===== config.mk =====
export PLATFORM = ihp-sg13g2
export DESIGN_NAME = mem_dump_ctrl
export DESIGN_NICKNAME = d
export VERILOG_FILES = /design/src/rtl/mem_dump_pkg.sv /design/src/rtl/mem_dump_byte_sel.sv /design/src/rtl/mem_dump_ctrl.sv
export SDC_FILE = /design/constraint.sdc
export NUM_CORES = 1
export LEC_CHECK = 0
export ABC_AREA = 1
export BUFFER_PORTS_ARGS = -buffer_cell sg13g2_buf_4
export CAP_MARGIN = 20
export CORE_UTILIZATION = 52
export DETAILED_ROUTE_END_ITERATION = 10
export HOLD_SLACK_MARGIN = 0.15
export PLACE_DENSITY = 0.82
export SLEW_MARGIN = 5
export SYNTH_ARGS = -nofsm -noshare
export SYNTH_HDL_FRONTEND = slang
export SYNTH_SLANG_ARGS = --single-unit

===== constraint.sdc =====
create_clock -name Clk -period 1.2 [get_ports Clk]
set_input_delay 0 -clock Clk [delete_from_list [all_inputs] [get_ports Clk]]
set_output_delay 0 -clock Clk [all_outputs]
set_load 0.02 [all_outputs]

===== src/rtl/mem_dump_pkg.sv =====
// Shared definitions for the memory dump controller: default widths and FSM states.
// The CHK state exists only when MEM_DUMP_CHECKSUM_EN is defined.
package mem_dump_pkg;

    localparam int unsigned DEF_ADDR_BUS  = 11;
    localparam int unsigned DEF_DATA_SIZE = 16;

    typedef enum logic [2:0] {
        IDLE = 3'd0,
        READ = 3'd1,
        SEND = 3'd2,
        DONE = 3'd3
`ifdef MEM_DUMP_CHECKSUM_EN
        , CHK = 3'd4
`endif
    } state_t;

    // Width of a byte index into a word of nb bytes; never narrower than 1 bit.
    function automatic int unsigned idx_width(input int unsigned nb);
        return (nb > 1) ? $clog2(nb) : 1;
    endfunction

endpackage


===== src/rtl/mem_dump_byte_sel.sv =====
// Byte selection from the word register: index 0 picks the most significant byte.
module mem_dump_byte_sel
    import mem_dump_pkg::*;
#(
    parameter  int unsigned data_size = DEF_DATA_SIZE,
    localparam int unsigned NB        = data_size / 8,
    localparam int unsigned IW        = idx_width(data_size / 8)
) (
    input  logic [data_size-1:0] word,
    input  logic [IW-1:0]        byte_idx,
    output logic [7:0]           sel_byte
);

    always_comb begin
        sel_byte = '0;
        for (int unsigned i = 0; i < NB; i++) begin
            if (byte_idx == IW'(i)) begin
                sel_byte = word[(NB-1-i)*8 +: 8];
            end
        end
    end

endmodule


===== src/rtl/mem_dump_ctrl.sv =====
// Dumps data memory words 0..Last_Addr to a byte-wide transmitter, MSB byte first.
// Define MEM_DUMP_CHECKSUM_EN to append an XOR checksum byte after the last word.
module mem_dump_ctrl
    import mem_dump_pkg::*;
#(
    parameter int unsigned addr_bus  = DEF_ADDR_BUS,
    parameter int unsigned data_size = DEF_DATA_SIZE
) (
    input  logic                 Clk,
    input  logic                 Reset,
    input  logic                 Start,
    input  logic [addr_bus-1:0]  Last_Addr,
    output logic                 Mem_Rd,
    output logic                 Mem_Wr,
    output logic [addr_bus-1:0]  Mem_Addr,
    output logic [data_size-1:0] Mem_In_Data,
    input  logic [data_size-1:0] Mem_Out_Data,
    output logic [7:0]           Tx_Data,
    output logic                 Tx_Valid,
    input  logic                 Tx_Ready,
    output logic                 Busy,
    output logic                 Done
);

    localparam int unsigned NB = data_size / 8;
    localparam int unsigned IW = idx_width(NB);
    localparam logic [IW-1:0] LAST_IDX = IW'(NB - 1);

    state_t               state;
    logic [addr_bus-1:0]  addr_cnt;
    logic [addr_bus-1:0]  last_reg;
    logic [data_size-1:0] word_reg;
    logic [IW-1:0]        byte_idx;
    logic [7:0]           sel_byte;
`ifdef MEM_DUMP_CHECKSUM_EN
    logic [7:0]           csum;
`endif

    mem_dump_byte_sel #(
        .data_size (data_size)
    ) u_byte_sel (
        .word     (word_reg),
        .byte_idx (byte_idx),
        .sel_byte (sel_byte)
    );

    always_ff @(posedge Clk or negedge Reset) begin
        if (!Reset) begin
            state    <= IDLE;
            addr_cnt <= '0;
            last_reg <= '0;
            word_reg <= '0;
            byte_idx <= '0;
`ifdef MEM_DUMP_CHECKSUM_EN
            csum     <= '0;
`endif
        end else begin
            case (state)
                IDLE: begin
                    if (Start) begin
                        state    <= READ;
                        addr_cnt <= '0;
                        last_reg <= Last_Addr;
                        byte_idx <= '0;
`ifdef MEM_DUMP_CHECKSUM_EN
                        csum     <= '0;
`endif
                    end
                end
                READ: begin
                    word_reg <= Mem_Out_Data;
                    state    <= SEND;
                end
                SEND: begin
                    if (Tx_Ready) begin
`ifdef MEM_DUMP_CHECKSUM_EN
                        csum <= csum ^ sel_byte;
`endif
                        if (byte_idx != LAST_IDX) begin
                            byte_idx <= byte_idx + 1'b1;
                        end else if (addr_cnt == last_reg) begin
                            // Compare before incrementing so the top address never wraps.
`ifdef MEM_DUMP_CHECKSUM_EN
                            state <= CHK;
`else
                            state <= DONE;
`endif
                        end else begin
                            addr_cnt <= addr_cnt + 1'b1;
                            byte_idx <= '0;
                            state    <= READ;
                        end
                    end
                end
`ifdef MEM_DUMP_CHECKSUM_EN
                CHK: begin
                    if (Tx_Ready) begin
                        state <= DONE;
                    end
                end
`endif
                DONE: begin
                    state <= IDLE;
                end
                default: begin
                    state <= IDLE;
                end
            endcase
        end
    end

    // Outputs decode directly from the state register so reset clears them at once.
    always_comb begin
        Tx_Data = '0;
        case (state)
            SEND:    Tx_Data = sel_byte;
`ifdef MEM_DUMP_CHECKSUM_EN
            CHK:     Tx_Data = csum;
`endif
            default: Tx_Data = '0;
        endcase
    end

`ifdef MEM_DUMP_CHECKSUM_EN
    assign Tx_Valid = (state == SEND) || (state == CHK);
`else
    assign Tx_Valid = (state == SEND);
`endif

    assign Mem_Rd      = (state == READ);
    assign Mem_Wr      = 1'b0;
    assign Mem_Addr    = addr_cnt;
    assign Mem_In_Data = '0;
    assign Busy        = (state != IDLE);
    assign Done        = (state == DONE);

endmodule


# --- Word-level counts from Yosys, hierarchy flattened ---
# Cells that the tools add are included.
word_totals:
  out_inout_bits: 40
  ff_bits: 42
  memories: 0
  mem_bits_ro: 0
  latchBits: 0
  mem_bits_rw: 0
op_classes:
  n_eq_ne: 8
  n_div: 0
  n_addsub: 2
  n_mul: 0
  magnitude_cmp: 0
  n_mux: 17
  shift: 0
  n_reduce_logical: 7
  bitwise_logic: 0
ops:
  columns: ["operator", "count"]
  rows:
  - ["11-bit two-way mux", 4]
  - ["11-bit one-hot mux with 2 select lines", 1]
  - ["8-bit two-way mux", 2]
  - ["11-bit by 1-bit adder with 11-bit output, second input constant", 1]
  - ["11-bit equality test", 1]
  - ["3-bit two-way mux", 3]
  - ["3-bit one-hot mux with 3 select lines", 1]
  - ["3-bit by 2-bit equality test with 1-bit output, second input constant", 2]
  - ["3-bit AND reduction", 2]
  - ["5-bit AND reduction", 1]
  - ["1-bit two-way mux", 4]
  - ["2-bit by 1-bit != test with 1-bit output, second input constant", 2]
  - ["2-bit != test, second input constant", 2]
  - ["3-bit by 1-bit equality test with 1-bit output, second input constant", 1]
  - ["3-bit zero test", 1]
  - ["3-bit nonzero test", 1]
  - ["2-bit two-way mux", 1]
  - ["1-bit one-hot mux with 2 select lines", 1]
  - ["2-bit AND reduction", 1]
  - ["2-bit nonzero test", 1]
  - ["1-bit adder, second input constant", 1]

# --- Longest topological paths before layout ---
depth:
  word_depth: 5
  depth_mapped: 10
  mapped_depth_nobuf: 9

# --- Modules after synthesis ---
# From an unflattened synthesis, not the netlist that was laid out.
hier_totals:
  cells_unflattened: 234
  hier_area_um2: 3995.3
modules_own_cells:
  columns: ["mod", "cells_per_inst", "instances", "seq_area_each_um2", "area_per_inst_um2"]
  rows:
  - ["mem_dump_ctrl", 208, 1, 2008.5, 3683.2]
  - ["mem_dump_byte_sel", 26, 1, 0.0, 312.1]

# --- Worst setup path before layout ---
# No wires, ideal clock.
synth_timing:
  kind: "register to register"
  from: "reg addr_cnt[0] (netlist: Mem_Addr[0])"
  to: "reg addr_cnt[9] (netlist: Mem_Addr[9])"
  arrival_time_ns: 1.024
  period_less_slack_ns: 1.151
  n_path_buf: 0
  slack_ns: 0.049
  path_stages_with_launch: 9
  required_ns: 1.073
  cell_sequence: "dfrbpq_1 > nand2_1 > nor3_2 > nand3_1 > nor2_2 > nand2_1 > a21oi_1 > nand3_1 > o21ai_1"
synth_via:
  elab_chain_len: 5
  elab_cells_between_ends: 8
  classes_between: "add/sub: 1; eq/ne: 2; mux: 4; reduce/logical: 1"
synth_rtl:
  columns: ["item", "line_no", "text"]
  rows:
  - ["start: declaration", "mem_dump_ctrl.sv:30", "logic [addr_bus-1:0] addr_cnt;"]
  - ["start signal: assignment", "mem_dump_ctrl.sv:89", "addr_cnt <= addr_cnt + 1'b1;"]
  - ["11-bit by 1-bit adder with 11-bit output", "mem_dump_ctrl.sv:89", null]
  - ["11-bit two-way mux", "mem_dump_ctrl.sv:81", "end else if (addr_cnt == last_reg) begin"]
  - ["11-bit two-way mux", "mem_dump_ctrl.sv:79", "if (byte_idx != LAST_IDX) begin"]
  - ["11-bit two-way mux", "mem_dump_ctrl.sv:75", "if (Tx_Ready) begin"]
  - ["11-bit one-hot mux with 2 select lines", "mem_dump_ctrl.sv:58", "case (state)"]
# Parallel ways exist; a longest one is shown, timed or not. The select of a mux whose other input is x is not followed.
# A chain may end at the register's enable or synchronous reset.

# --- Final worst setup path ---
layout_timing:
  from: "reg addr_cnt[2] (netlist: Mem_Addr[2])"
  to: "reg addr_cnt[10] (netlist: Mem_Addr[10])"
# Same word-level chain as after synthesis.

==> metrics.txt <==
failing checks=setup timing; Final Util=about four fifths; Synth Cell Area=roughly 0.0038 mm²; Detail Placement HPWL=6190 µm; share of the synthesized area in compound gates (AO/OA/AOI/OAI)=13.0%; status=finished, violations left; XOR/XNOR share of the synthesized area=roughly 2.7%; fin crit share=108%; Vias/cell=5.52; routed vias=2,065; H-tree Lvls=3; vias in the first global route=between 1,500 and 2,000; Detailed Route WL=9230 µm; pwr dens=roughly 960 mW/mm²; Seq/Total Area, Yosys=53.3%; CTS root buf=buf_4; Largest register FFs=16; FF+latch count, synth=41; final cell count without fillers=374; Post-Syn Instances=230; Peak VDD IR=0.00652 V; Clock Path Buffers=2; leading post-synthesis cells by cell area=dfrbpq_1, mux2_1, o21ai_1, a21oi_1, nand2_1; Die Span Y=120 µm; Metal3 wire len=3770 µm; Die X=120 µm; DRC errors left=0; initial core utilization=a little over half; Period minus WS final=1.29 ns; final setup fails=4; CTS clk-pin slew, worst paths=0.04 ns; post-route ant nets=0; syn_area_per_cell=16.4 µm²; GRT overflow=0; Power Total=5370 µW; Ys Warns=1; core area=0.00703 mm²; setup TNS=-0.162 ns; Placed Cells=303; antenna violations before repair=0; leak pwr=0.150 µW; GP Congestion=0.504; Crit path required time=1.31 ns; largest family of logic cells by synthesized area=simple AND/OR/NAND/NOR gates; Clock Latency Late Sink=0.23 ns; Buffers on Ports=53; Synth cell types=25; Antenna diodes=0; clk sinks=41; Final Skew=roughly 0.0047 ns; area grow syn2layout=48.6%; Worst setup SP type=flop; CP Buf/Inv Count=2; post-synthesis simple-gate area fraction=13.4%; pins over their fanout limit=0; Initial DRT Pass Iterations=4; DRT iter0 DRCs=121; delay-heaviest family, CP=simple AND/OR/NAND/NOR gates; Yosys top cell by area=dfrbpq_1; max-cap viol count=0; die area=approximately 0.014 mm²; drt wl/cell=24.7 µm; CTS tree=built; max incr delay on CP=around 0.25 ns; critical-path cell list=inv_2 > nor3_2 > nand3_1 > buf_1 > nor3_1 > nand3_1 > nand2_1 > nand3_1 > nand2_1; Top Metal Used=Metal4; I/O pin cnt=slightly above 70; Slew @ Worst Pin=0.360 ns; Hold Vio Cnt, Final=0; CP Max Fanout=4; FMAX=just under 800 MHz; fin worst setup slack=-0.0923 ns; share of cells above drive strength 1=25.9%; Num CTS Buffers=9; Worst Hold Class=flop to flop; RSZ-0062 raised after global routing=true; row count=22; slew margin rel.=85.6%; top-area cell type share of the netlist area=53.3%; Slew Viols, Final=0; Worst Setup Path Type=flop to flop; crit path DAT=roughly 1.4 ns; Tapcell Cnt=0; global-route wire length before repair=12,600 µm; most used cell, CP=nand3_1; Critical Path Sink Type=flop; GRT Util Overall=between 8 and 9%; nets=400; mux cell area share after synthesis=7.71%; wl on Metal2=a little under 5000 µm; FF-to-FF setup slack=-0.09 ns; Slowest cell on crit path=dfrbpq_1; largest net degree at the start of global routing=9; Metal4 routed WL=574 µm
-- what timing repair did --
| action | 4_1_cts | 5_1_grt |
|---|---|---|
| setup buffers | 1 | 24 |
| gates resized for setup | 2 | 21 |
| pin swaps | 3 | 10 |
| hold endpoints to repair | 49 | 0 |
| setup endpoints to repair | 12 | 17 |
| hold buffers | 30 | 0 |
-- tightest hold or removal path: cells and delay by family, from the launching register on --
kind                   cells  cell delay, ns
AO/OA/AOI/OAI              1            0.06
buffers and inverters      1            0.05
flip-flops                 1            0.17
-- layer usage --
metal	vias to the layer above	GRT usage [%]
Metal5	-	0
Metal4	0	0
Metal2	943	20.5
Metal1	1037	-
Metal3	85	12.6
-- placed cells by master, fill, tap and decap left out, drive strengths merged --
master       count
buf            116
dfrbpq          41
inv             34
o21ai           30
dlygate4sd3     30
nand2           25
a21oi           22
tielo           17
mux2            16
nor2            16
nand3            7
nor3             5
xor2             4
nand3b           4
xnor2            3
nand2b           1
a22oi            1
nor2b            1
or3              1
-- stage by stage --
stage | setup WS, ns | hold slack, ns | cell area [µm²]
2_1_floorplan | 0.0493 | 0.0970 | 3880
3_3_place_gp | -0.114 | 0.164 | 4680
3_5_place_dp | -0.116 | 0.166 | 4680
4_1_cts | 0.00453 | 0.303 | 5360
5_1_grt | -0.202 | 0.310 | 5590
6_report | -0.0923 | 0.310 | 5590
-- worst paths after layout --
kind,startpoint,endpoint,depth (start not counted)
worst max register to register,Mem_Addr[2],Mem_Addr[10],9
max in group asynchronous,Reset,Mem_Addr[4],4
min in group asynchronous,Reset,word_reg[11],2
worst min-delay path,word_reg[15],word_reg[15],2
worst max-delay path,Mem_Addr[2],Mem_Addr[10],9
worst min register to register,word_reg[15],word_reg[15],2
-- cells in the mapped netlist --
library cell / instances
buf_8: 1
inv_4: 2
tielo: 1
nor2_2: 1
or3_1: 1
buf_1: 23
dfrbpq_1: 41
nor2b_2: 1
nor3_1: 4
inv_1: 25
nand2_2: 1
o21ai_1: 30
nand3_1: 7
nand3b_1: 4
a21oi_2: 1
mux2_1: 16
xnor2_1: 3
buf_4: 1
a22oi_1: 1
nand2_1: 24
a21oi_1: 21
nor3_2: 1
xor2_1: 4
nor2_1: 15
nand2b_1: 1
-- power by group --
part | switching (µW) | total [µW] | internal [µW]
clock network | 326 | 619 | 293
logic | 986 | 1930 | 947
registers | 225 | 2820 | 2600
total | 1540 | 5370 | 3840
-- cells by family after synthesis --
group / after synthesis
other cells: 1
mux: 16
xor+xnor: 7
buf+inv: 52
flops: 41
compound gates: 53
simple gates: 60
-- layout make-up --
class,instances,area [µm²]
flip-flops and latches,41,2020
repair buffers,137,1690
clock buffers,9,131
clock inverters,7,38.1
multi-input cells,136,1420
inverters,27,167
tie cells,17,123
fillers,235,1430
No activity file was read; power rests on OpenSTA's default activity.
